**src/rtl/icache.sv**
```systemverilog
// Direct-mapped, one-word-per-block instruction cache.
// Hits answer combinationally; misses run one fill on iREN/iaddr/iwait/iload.
// Ports:
//   CLK, nRST         clock, synchronous active-low reset
//   imemREN, imemaddr fetch request from the datapath
//   ihit, imemload    hit flag and instruction word (0 when no hit)
//   iREN, iaddr       memory read request and word-aligned address
//   iwait, iload      memory busy flag and read data
//   flush             invalidate every line at the next edge
//   miss_count        saturating count of misses taken
module icache #(
   parameter int SETS = 16
) (
   input  logic        CLK,
   input  logic        nRST,
   input  logic        imemREN,
   input  logic [31:0] imemaddr,
   output logic        ihit,
   output logic [31:0] imemload,
   output logic        iREN,
   output logic [31:0] iaddr,
   input  logic        iwait,
   input  logic [31:0] iload,
   input  logic        flush,
   output logic [15:0] miss_count
);
   localparam int IW = $clog2(SETS);
   localparam int TW = 30 - IW;

   typedef enum logic {
      IDLE  = 1'b0,
      FETCH = 1'b1
   } state_t;

   state_t state, next_state;

   logic [SETS-1:0] valid;
   logic [TW-1:0]   tag_arr  [SETS];
   logic [31:0]     data_arr [SETS];

   // Only the word address of the missing fetch is kept.
   logic [29:0]     miss_addr;
   logic [15:0]     miss_cnt;

   logic [IW-1:0]   req_idx, miss_idx;
   logic [TW-1:0]   req_tag, miss_tag;
   logic            hit, miss_start, fill_done;
   logic            unused_offset;

   assign req_idx  = imemaddr[IW+1:2];
   assign req_tag  = imemaddr[31:IW+2];
   assign miss_idx = miss_addr[IW-1:0];
   assign miss_tag = miss_addr[29:IW];

   assign unused_offset = ^imemaddr[1:0];

   assign hit = imemREN && (state == IDLE) && valid[req_idx]
             && (tag_arr[req_idx] == req_tag);
   assign miss_start = (state == IDLE) && imemREN && !hit;
   assign fill_done  = (state == FETCH) && !iwait;

   assign iaddr      = {miss_addr, 2'b00};
   assign miss_count = miss_cnt;

   always_ff @(posedge CLK) begin
      if (!nRST) state <= IDLE;
      else       state <= next_state;
   end

   always_comb begin
      next_state = state;
      case (state)
         IDLE:    if (miss_start) next_state = FETCH;
         FETCH:   if (!iwait)     next_state = IDLE;
         default: next_state = IDLE;
      endcase
   end

   always_comb begin
      ihit     = 1'b0;
      imemload = '0;
      iREN     = 1'b0;
      case (state)
         IDLE: begin
            ihit     = hit;
            imemload = hit ? data_arr[req_idx] : '0;
         end
         FETCH:   iREN = 1'b1;
         default: iREN = 1'b0;
      endcase
   end

   // Flush beats a same-edge fill: the line is written but left invalid.
   always_ff @(posedge CLK) begin
      if (!nRST) begin
         valid     <= '0;
         miss_addr <= '0;
         miss_cnt  <= '0;
      end else begin
         if (miss_start) begin
            miss_addr <= imemaddr[31:2];
            if (miss_cnt != 16'hFFFF) miss_cnt <= miss_cnt + 16'd1;
         end
         if (flush)          valid           <= '0;
         else if (fill_done) valid[miss_idx] <= 1'b1;
      end
   end

   always_ff @(posedge CLK) begin
      if (nRST && fill_done) begin
         data_arr[miss_idx] <= iload;
         tag_arr[miss_idx]  <= miss_tag;
      end
   end

endmodule

```
**config.mk**
```make
export PLATFORM = asap7
export DESIGN_NAME = icache
export DESIGN_NICKNAME = d
export VERILOG_FILES = /design/src/rtl/icache.sv
export SDC_FILE = /design/constraint.sdc
export NUM_CORES = 1
export LEC_CHECK = 0
export BUFFER_PORTS_ARGS = -buffer_cell BUFx2_ASAP7_75t_R
export CELL_PAD_IN_SITES_DETAIL_PLACEMENT = 2
export CELL_PAD_IN_SITES_GLOBAL_PLACEMENT = 2
export CORE_AREA = 3 3 44.2 44.4
export CORNER = BC
export DETAILED_ROUTE_END_ITERATION = 8
export DIE_AREA = 0 0 47.2 47.4
export MAX_ROUTING_LAYER = M5
export PLACE_DENSITY_LB_ADDON = 0.1
export REMOVE_ABC_BUFFERS = 1
export SLEW_MARGIN = 40
export SYNTH_ARGS = -nofsm -noshare
export SYNTH_HDL_FRONTEND = slang
export SYNTH_SLANG_ARGS = --single-unit
```
**constraint.sdc**
```tcl
# times in ps, capacitances in fF
create_clock -name CLK -period 510 [get_ports CLK]
set_clock_uncertainty 20 [all_clocks]
set_input_delay 76.5 -clock CLK [delete_from_list [all_inputs] [get_ports CLK]]
set_output_delay 76.5 -clock CLK [all_outputs]
set_load 5 [all_outputs]
```
==> results by group, run 1 <==
Status
  – Status: finished, violations left
  – Failing checks: negative setup slack

Detailed routing
  – Residual DRC: 0
  – DR WL M3: 9340 microns
  – Initial DRT Pass Iterations: 4
  – Per-cell routed wire length: 3.29 microns
  – DR vias: 48,600
  – DRT iter0 DRCs: 1,016
  – Vias/cell: 8.26
  – Routed Wire Length: 19,400 microns
  – M2 Wirelength: 8610 microns
  – Post-DRT Antenna Nets: 0
  – M4 routed WL: 1140 microns

STA
  – Worst Tran Pin Value: 185 ps
  – Worst rel slew slack: 0.421
  – Setup violations, final: 33
  – Final Cycle Share: 1.04
  – Final Hold Fails: 0
  – Final Max Slew Viols: 0
  – RSZ-0062 raised after global routing: true
  – Fin crit period: 531 ps
  – Worst setup margin: -21.0 ps
  – Setup_tns: -503 ps
  – Hold_ws: 10.6 ps
  – Fmax achieved: 1880 MHz

Clock network
  – # clock sinks: 991
  – CTS root buffer: BUFx8
  – Total CTS buffers: 55
  – Max clock buf depth: 3
  – CTS clk-pin slew, worst paths: 15 ps
  – CTS tree: built
  – Worst-skew pair later-pin latency: 88 ps
  – H-tree depth: 2

Setup path
  – Delay-heaviest family, CP: buffers and inverters
  – CP Class: primary input to output pin
  – Element type at the critical path start: primary input
  – Req. time, crit path: 414 ps
  – Max incr delay on CP: 43 ps
  – CP Buf/Inv Count: 9
  – CP max stage cell: OR5x2
  – Crit. End Element: output pin
  – Worst-path fanout max: 8
  – Worst Path Arrival: 434 ps
  – Crit path top cell by count: BUFx12f
  – Crit-path cells: BUFx12f, BUFx3, INVx8, BUFx12f, BUFx12f, AO21x1, AO22x2, OR3x1, AO32x1, AO221x1, OR4x1, OR5x2, INVx6, BUFx6f, BUFx12f, OA21x2, BUFx6f

Synth
  – Mapped Avg Cell Area: 0.124 sq um
  – Synth Warn #: 1
  – Syn Inst Count: 5,405
  – Ys flop type: DFFHQNx1
  – Register bit total from synthesis: 991
  – Unique masters post-synth: 39
  – Sequential-to-total area share from yosys stat: 0.430
  – Asr flop ratio synth: 0
  – Mapped Area: 673 sq um

Finish
  – Fin nets: 5,532
  – Fin util: 0.430
  – Fillers: 10,400
  – Non-Filler Instances: 5,886
  – Synthesis-to-layout area growth: 7.99%
  – Ant. Diodes: 0
  – Fraction of layout cells with a size suffix above 1: 0.307

Worst hold path
  – HP Class: primary input to flop

Global route
  – Grt ovf: 0
  – First-pass GRT wire length: 27,700 microns
  – Largest net degree at the start of global routing: 103
  – GRT Resource Usage Total: 0.128
  – Vias in the first global route: 44,700

Placed design
  – Gpl congestion: 0.601
  – Port Buffers: 146
  – Dpl hpwl: 11,900 microns
  – Placed Instances: 5,645

Floorplanning
  – Full die area: 0.00224 sq mm
  – Core Box Area: 0.00169 sq mm
  – Initial Util: 0.398
  – Site row count: 152
  – IO Count: 151
  – Die extent in x: 47.2 microns
  – Die height: 47.4 microns

Pwr
  – Total power per unit cell area: 10,300 mW/mm^2
  – Tot Pwr: 7.48 mW
  – Worst vdd ir: 5.06 mV
  – Lkg Pwr: 504 nW

Job
  – Maxcap violations: 0
cells by family after synthesis:
group,after synthesis,synth area share
other,1,0.0000650
flip-flops,991,0.430
buffers and inverters,987,0.0870
XOR/XNOR,16,0.00381
AND/OR/NAND/NOR,1629,0.213
AO/OA/AOI/OAI,1781,0.266
cell usage in the layout, fill, tap and decap left out, types with 16 or more instances in the layout:
cell type	synthesis	final
OR3x1	129	129
OR2x2	16	16
BUFx6f	4	96
OA33x2	16	16
AND3x1	316	310
AO21x1	785	785
DFFHQNx1	991	991
NAND2x2	1	19
NAND2x1	760	742
BUFx12f	0	27
NOR2x1	299	299
AND2x2	79	76
BUFx3	15	160
OA211x2	445	445
INVx1	482	479
OA21x2	480	480
BUFx16f	0	59
AOI21x1	16	16
BUFx2	480	213
worst min-delay path: stages:
cell,delay [ps]
BUFx2,10
BUFx2,16
OA211x2,22
area by class of cell:
type | instances | area (sq um) | area share
Multi-Input combinational cell | 3427 | 327 | 0.450
Sequential cell | 991 | 289 | 0.398
Timing Repair Buffer | 502 | 53.3 | 0.0734
Clock buffer | 90 | 23.5 | 0.0324
Inverter | 484 | 21.4 | 0.0295
Tap cell | 381 | 11.1 | 0.0153
Clock inverter | 9 | 1.24 | 0.00171
Tie cell | 2 | 0.0875 | 0.000120
layer usage:
layer,global-route usage,part of all wire,up-vias
M2,0.243,0.44,28500
M5,0.0116,0.015,0
M4,0.0171,0.059,205
M6,-,0,0
M3,0.204,0.48,1646
M1,-,-,18200
M7,-,0,-
registers in the layout, indices dropped and copies added (netlist names):
name and flops:
data_arr 512, valid 16, tag_arr 416, state 1
miss_count 16, miss_addr 30
through the flow:
stage / worst slack, ps / instance area (sq um)
finish: -21.0 / 726
global route: -31.8 / 726
CTS: -21.5 / 717
detailed placement: -38.4 / 681
global placement: -41.1 / 681
floorplan: -316 / 635
power by group:
part           internal (mW)  switching (mW)
Sequential              3.52           0.184
Combinational          0.742           0.619
Clock                   1.31            1.11
Yosys cell counts, types with 79 or more instances:
| cell type | number | area share |
|---|---|---|
| AND2x2 | 79 | 0.010 |
| AND3x1 | 316 | 0.041 |
| AO21x1 | 785 | 0.10 |
| BUFx2 | 480 | 0.052 |
| DFFHQNx1 | 991 | 0.43 |
| INVx1 | 482 | 0.031 |
| NAND2x1 | 760 | 0.099 |
| NOR2x1 | 299 | 0.039 |
| OA211x2 | 445 | 0.077 |
| OA21x2 | 480 | 0.073 |
| OR3x1 | 129 | 0.017 |
path summary, 6_finish.rpt:
| path | slack, ps | cells after the start | from | end |
|---|---|---|---|---|
| max | -21 | 17 | imemaddr[2] | imemload[21] |
| min | 11 | 3 | imemaddr[15] | miss_addr[13]$_SDFFE_PN0P_ |
| min reg2reg | 18 | 1 | valid[1]$_SDFFE_PP0P_ | valid[1]$_SDFFE_PP0P_ |
| max reg2reg | 65 | 12 | tag_arr[14][10]$_DFFE_PP_ | miss_addr[13]$_SDFFE_PN0P_ |
repair_timing:
action                     in CTS  in global routing
setup endpoints to repair      33                 33
resized for setup             103                 76
gates cloned                    2                 10
setup buffers                  10                 21
pin swaps                       9                 16
hold buffers                   91                  0
hold endpoints to repair      343                  0
Power figures use the tool's default switching activity.
==> run 2: changes to the inputs <==
Settings changed: RECOVER_POWER set to 100.
==> run 2 against run 1 <==
Compared with the run above: the flow still finishes with violations (negative setup slack); power barely moved; setup slack got worse by 5.0 ps; die area did not move; critical path depth did not move; flip-flop and latch count did not move; register-to-register slack got worse by 18 ps; core utilization fell by 0.23 points; sequential power barely moved; worst hold slack improved by 0.10 ps; first-iteration DRC count fell by 10%; combinational power barely moved; largest power group unchanged; highest routed layer unchanged.
==> results by group, run 2 (synthesis gave the netlist of run 1 again) <==
Placed design
  – Pre-CTS WS: -38.4 ps (unchanged)
  – Post-DP Area: 681 sq um (unchanged)
  – Dpl hpwl: 11,900 microns (unchanged)
  – Placed Instances: 5,645 (unchanged)
  – Port Buffers: 146 (unchanged)
  – Gpl congestion: 0.601 (unchanged)

Setup path
  – Crit path from: imemaddr[2]
  – Max incr delay on CP: 43 ps (about the same)
  – Worst-path fanout max: 8 (unchanged)
  – Crit-path cells: BUFx12f, BUFx3, INVx8, BUFx12f, BUFx12f, AO21x1, AO32x1, OR3x1, AND3x1, OR3x1, OR4x1, OR5x2, INVx6, BUFx6f, BUFx12f, OA21x2, BUFx6f
  – CP max stage cell: OR5x2
  – Worst Path Arrival: 440 ps (+5 ps)
  – CP Class: primary input to output pin
  – R2R Path Start: tag_arr[14][10]$_DFFE_PP_
  – Crit. End Element: output pin
  – Delay-heaviest family, CP: buffers and inverters
  – CP Buf/Inv Count: 9 (unchanged)
  – Element type at the critical path start: primary input
  – Crit path top cell by count: BUFx12f
  – Req. time, crit path: 414 ps (about the same)

Pwr
  – Lkg Pwr: 495 nW (-1.6%)
  – Total power per unit cell area: 10,300 mW/mm^2 (+0.49%)
  – Worst vdd ir: 5.06 mV (about the same)

STA
  – Setup_tns: -669 ps (-166 ps)
  – Fmax achieved: 1870 MHz (-0.94%)
  – Worst rel slew slack: 0.250 (-0.172)
  – Setup violations, final: 33 (unchanged)
  – RSZ-0062 raised after global routing: true
  – Final Cycle Share: 1.05 (+0.00988)
  – Final Max Slew Viols: 0 (unchanged)
  – Final Hold Fails: 0 (unchanged)
  – Fin crit period: 536 ps (+5.04 ps)
  – Worst setup margin: -26.0 ps (-5.04 ps)
  – Worst Tran Pin Value: 240 ps (+55.0 ps)

Finish
  – Fin nets: 5,532 (unchanged)
  – Synthesis-to-layout area growth: 7.42%
  – Non-Filler Instances: 5,886 (unchanged)
  – Biggest regs: data_arr: 512 flops, tag_arr: 416 flops, miss_addr: 30 flops
  – Register area: 289 sq um (unchanged)
  – Final std cell area, no fill: 723 sq um (-0.53%)
  – Ant. Diodes: 0 (unchanged)
  – Largest register FFs: 512 (unchanged)
  – Fraction of layout cells with a size suffix above 1: 0.304 (-0.00345)
  – Most frequent cells in the layout: DFFHQNx1, AO21x1, NAND2x1
  – Fillers: 10,500 (+0.41%)
  – Most common cell after layout, fill and taps aside: DFFHQNx1
  – Multi-input combinational cell area: 326 sq um (-0.27%)
  – Fin util: 0.428 (-0.00226)
  – Largest register by flop count: data_arr

Job
  – Maxcap violations: 0 (unchanged)

Global route
  – Largest net degree at the start of global routing: 103 (unchanged)
  – Vias in the first global route: 44,700 (unchanged)
  – Grt ovf: 0 (unchanged)
  – GRT Resource Usage Total: 0.128 (unchanged)
  – First-pass GRT wire length: 27,700 microns (unchanged)

Clock network
  – CTS root buffer: BUFx8
  – # clock sinks: 991 (unchanged)
  – CTS clk-pin slew, worst paths: 15 ps (about the same)
  – Total CTS buffers: 55 (unchanged)
  – H-tree depth: 2 (unchanged)
  – Max clock buf depth: 3 (unchanged)
  – Worst-skew pair later-pin latency: 88 ps (about the same)
  – CTS tree: built

Floorplanning
  – Full die area: 0.00224 sq mm (unchanged)
  – Core Box Area: 0.00169 sq mm (unchanged)
  – Die extent in x: 47.2 microns (unchanged)
  – Site row count: 152 (unchanged)
  – IO Count: 151 (unchanged)
  – Initial Util: 0.398 (unchanged)
  – Die height: 47.4 microns (unchanged)

Detailed routing
  – M2 Wirelength: 8590 microns (-0.30%)
  – Per-cell routed wire length: 3.29 microns (about the same)
  – Post-DRT Antenna Nets: 0 (unchanged)
  – Routed Wire Length: 19,400 microns (about the same)
  – Initial DRT Pass Iterations: 4 (unchanged)
  – DR WL M3: 9340 microns (unchanged)
  – DRT iter0 DRCs: 911 (-10%)
  – DR vias: 48,600 (-0.012%)
  – Residual DRC: 0 (unchanged)
  – Vias/cell: 8.25 (about the same)
  – M4 routed WL: 1140 microns (+0.44%)

Status
  – Status: finished, violations left
  – Failing checks: negative setup slack

Worst hold path
  – HP Class: primary input to flop
  – Hold wc startpoint: imemaddr[15]
-- run 2: worst reg2reg max path, stage delays in order (launching register included) --
cell	delay, ps
DFFHQNx1	43
NAND2x1	7
OA211x2	27
OR3x1	23
AND4x1	14
OR4x1	31
OR4x1	32
OR5x1	33
OR5x2	43
BUFx3	49
NAND2x1	47
BUFx2	32
OA211x2	51
-- run 2: cell type report --
class	instances	area share
multi-input cells	3427	0.451
flip-flops and latches	991	0.400
repair buffers	502	0.0697
clock buffers	90	0.0326
inverters	484	0.0296
well taps	381	0.0154
clock inverters	9	0.00172
tie cells	2	0.000121
-- run 2: what timing repair did --
item / in CTS / in global routing
setup buffers: 10 / 21
gates cloned: 2 / 10
pin swaps: 9 / 16
hold buffers: 91 / 0
hold endpoints to repair: 343 / 0
resized for setup: 103 / 76
setup endpoints to repair: 33 / 33
-- run 2: where the power goes --
part | switching, mW | leakage (nW) | internal (mW) | total [mW]
sequential | 0.184 | 143 | 3.52 | 3.70
combinational | 0.618 | 328 | 0.740 | 1.36
clock | 1.11 | 23.9 | 1.31 | 2.42
-- run 2: stage by stage --
step                      total power, mW  hold WS (ps)
after floorplan                      4.82          15.7
after global placement               5.10          16.6
after detailed placement             5.12          17.5
after CTS                            7.49         0.159
after global routing                 7.66          4.93
final                                7.47          10.8
-- run 2: metal layers --
metal / GRT usage / share of wire
M7: - / 0
M6: - / 0
M5: 0.0116 / 0.015
M4: 0.0171 / 0.059
M3: 0.204 / 0.48
M2: 0.243 / 0.44
-- run 2: path summary, 6_finish.rpt --
kind,end,slack [ps],cells after the start
hold / removal,miss_addr[13]$_SDFFE_PN0P_,11,3
setup / recovery,imemload[21],-26,17
hold reg to reg,valid[1]$_SDFFE_PP0P_,18,1
setup reg to reg,miss_addr[13]$_SDFFE_PN0P_,48,12
==> run 3: changes to the inputs <==
Settings changed: SKIP_CTS_REPAIR_TIMING set to 1.
==> run 3 against run 2 <==
Compared with the run above: register-to-register slack better by 2 ps; power down 0.11%; maximum frequency about the same; flip-flop and latch count unchanged; clock-buffer cell count stayed put; non-clock buffer count down 29; largest cell class unchanged; worst hold slack lost 3.0 ps; the run still ends with negative setup slack unresolved; final cell count shrank 0.51%.
==> results by group, run 3 (synthesis gave the netlist of run 1 again) <==
Clock network
  – # clock sinks: 991 (unchanged)
  – Total CTS buffers: 55 (unchanged)
  – H-tree depth: 2 (unchanged)
  – CTS tree: built
  – CTS root buffer: BUFx8
  – CTS clk-pin slew, worst paths: 14 ps (about the same)
  – Worst-skew pair later-pin latency: 88 ps (about the same)
  – Max clock buf depth: 3 (unchanged)

Setup path
  – Max incr delay on CP: 42 ps (about the same)
  – R2R Path Start: tag_arr[14][10]$_DFFE_PP_
  – Delay-heaviest family, CP: simple AND/OR/NAND/NOR gates
  – CP max stage cell: OR5x2
  – FF-to-FF path depth: 12 (unchanged)
  – Crit. End Element: output pin
  – Element type at the critical path start: primary input
  – Crit path top cell by count: BUFx12f
  – Worst-path fanout max: 8 (unchanged)
  – Crit-path cells: BUFx12f, BUFx12f, BUFx12f, BUFx12f, OA211x2, OR3x1, AND3x1, OR4x1, OR4x1, OR5x1, OR5x2, INVx6, BUFx12f, OA21x2, BUFx6f
  – Worst Path Arrival: 440 ps (about the same)
  – Reg2Reg Capture Point: miss_addr[13]$_SDFFE_PN0P_
  – Req. time, crit path: 414 ps (about the same)
  – CP Class: primary input to output pin
  – CP Buf/Inv Count: 7 (-2)
  – Crit path from: imemaddr[3]
  – Worst R2R Setup Slack: 50 ps (+2 ps)

Pwr
  – Logic pwr share: 0.181 (about the same)
  – Part of the power in registers: 0.496 (about the same)
  – NetSw: 1.91 mW (-0.21%)
  – Tot Pwr: 7.47 mW (-0.11%)
  – Clock network power share: 0.324 (about the same)
  – Total power per unit cell area: 10,400 mW/mm^2 (+0.34%)
  – Lkg Pwr: 492 nW (-0.65%)
  – Worst vdd ir: 5.03 mV (-0.63%)
  – Pint: 5.56 mW (about the same)
  – Sw frac: 0.255 (about the same)

Placed design
  – Dpl hpwl: 11,900 microns (unchanged)
  – Pre-CTS WS: -38.4 ps (unchanged)
  – Gpl congestion: 0.601 (unchanged)
  – Port Buffers: 146 (unchanged)

Detailed routing
  – DR WL M3: 9200 microns (-1.5%)
  – Initial DRT Pass Iterations: 6 (+2)
  – Per-cell routed wire length: 3.29 microns (about the same)
  – M2 Wirelength: 8610 microns (+0.29%)
  – Vias/cell: 8.27 (+0.20%)
  – M4 routed WL: 1130 microns (-1.5%)
  – DR vias: 48,400 (-0.31%)
  – Residual DRC: 0 (unchanged)
  – Routed Wire Length: 19,300 microns (-0.57%)
  – DRT iter0 DRCs: 1,006 (+10%)
  – Post-DRT Antenna Nets: 0 (unchanged)

Finish
  – Fraction of layout cells with a size suffix above 1: 0.300 (-0.00381)
  – Largest register FFs: 512 (unchanged)
  – Biggest regs: data_arr: 512 flops, tag_arr: 416 flops, miss_addr: 30 flops
  – Most frequent cells in the layout: DFFHQNx1, AO21x1, NAND2x1
  – Fillers: 10,400 (-0.33%)
  – Fin nets: 5,502 (-0.54%)
  – Ant. Diodes: 0 (unchanged)
  – Largest register by flop count: data_arr
  – Synthesis-to-layout area growth: 6.93%
  – Most common cell after layout, fill and taps aside: DFFHQNx1

STA
  – Final Hold Fails: 0 (unchanged)
  – Final Max Slew Viols: 0 (unchanged)
  – RSZ-0062 raised after global routing: true
  – Worst Tran Pin Value: 237 ps (-2.82 ps)
  – Fin crit period: 537 ps (+0.487 ps)
  – Worst rel slew slack: 0.258 (+0.00882)
  – Final Cycle Share: 1.05 (about the same)
  – Worst setup margin: -26.5 ps (-0.487 ps)
  – Setup violations, final: 32 (-3.0%)
  – Fmax achieved: 1860 MHz (about the same)

Worst hold path
  – Worst hold stages: 3 (unchanged)
  – WHS Endpoint: miss_addr[26]$_SDFFE_PN0P_
  – HP Class: primary input to flop
  – Hold wc startpoint: imemaddr[28]

Floorplanning
  – Die height: 47.4 microns (unchanged)
  – Die extent in x: 47.2 microns (unchanged)
  – Initial Util: 0.398 (unchanged)
  – IO Count: 151 (unchanged)
  – Site row count: 152 (unchanged)
  – Core Box Area: 0.00169 sq mm (unchanged)
  – Full die area: 0.00224 sq mm (unchanged)

Global route
  – Grt ovf: 0 (unchanged)
  – GRT Resource Usage Total: 0.127 (-0.00188)
  – Largest net degree at the start of global routing: 103 (unchanged)
  – Vias in the first global route: 44,100 (-1.4%)
  – First-pass GRT wire length: 27,300 microns (-1.4%)

Job
  – Maxcap violations: 0 (unchanged)

Status
  – Failing checks: negative setup slack
  – Status: finished, violations left
-- run 3: changes by cell type in the layout (fill, tap and decap cells not counted) --
cell	delta
BUFx4	+1
AO22x2	-1
BUFx2	-19
BUFx3	+2
BUFx6f	-7
BUFx12f	-3
AO22x1	+1
AND2x4	+1
NAND2x2	+1
AND2x2	-2
BUFx4f	-3
NAND2x1	-1
-- run 3: cell type report --
| cell class | count | area (sq um) | area share |
|---|---|---|---|
| multi-input cells | 3426 | 326 | 0.453 |
| flip-flops and latches | 991 | 289 | 0.402 |
| repair buffers | 473 | 47.1 | 0.0655 |
| clock buffers | 90 | 23.5 | 0.0327 |
| inverters | 484 | 21.4 | 0.0298 |
| well taps | 381 | 11.1 | 0.0154 |
| clock inverters | 9 | 1.24 | 0.00172 |
| tie cells | 2 | 0.0875 | 0.000122 |
-- run 3: how the worst max path moves through the flow --
stage                                           to  slack (ps)  cells after the start
final                                 imemload[16]         -27                     15
after global routing                   imemload[0]         -37                     15
after CTS                             imemload[16]         -40                     12
after detailed placement              imemload[16]         -38                     14
after global placement                 imemload[0]         -41                     14
after floorplan           tag_arr[0][12]$_DFFE_PP_        -316                      4
-- run 3: metrics by stage --
stage	setup TNS, ps	std cells	util	hold slack (ps)	area [sq um]
2_1_floorplan	-97087	4903	-	15.7	635
3_3_place_gp	-1731	5645	0.403	16.6	681
3_5_place_dp	-1538	5645	0.403	17.5	681
4_1_cts	-1099	5744	0.418	-23.8	706
5_1_grt	-1017	5856	0.426	0.0216	719
6_report	-720	5856	0.426	7.78	719
-- run 3: layer usage --
metal	global-route usage	share of wire	vias to the layer above
M1	-	-	18200
M2	0.242	0.45	28500
M3	0.199	0.48	1594
M4	0.0170	0.058	199
M5	0.0117	0.017	0
M6	-	0	0
M7	-	0	-
-- run 3: tightest hold or removal path, delay by kind of cell --
kind / cells / cell delay (ps)
buffers and inverters: 2 / 25
AO/OA/AOI/OAI: 1 / 22
-- run 3: power by group through the flow --
stage               clock, mW  combinational (mW)  sequential (mW)
global route             2.52                1.42             3.71
floorplan                   0                1.03             3.79
CTS                      2.44                1.32             3.70
global placement            0                1.30             3.80
finish                   2.42                1.35             3.70
detailed placement          0                1.31             3.81
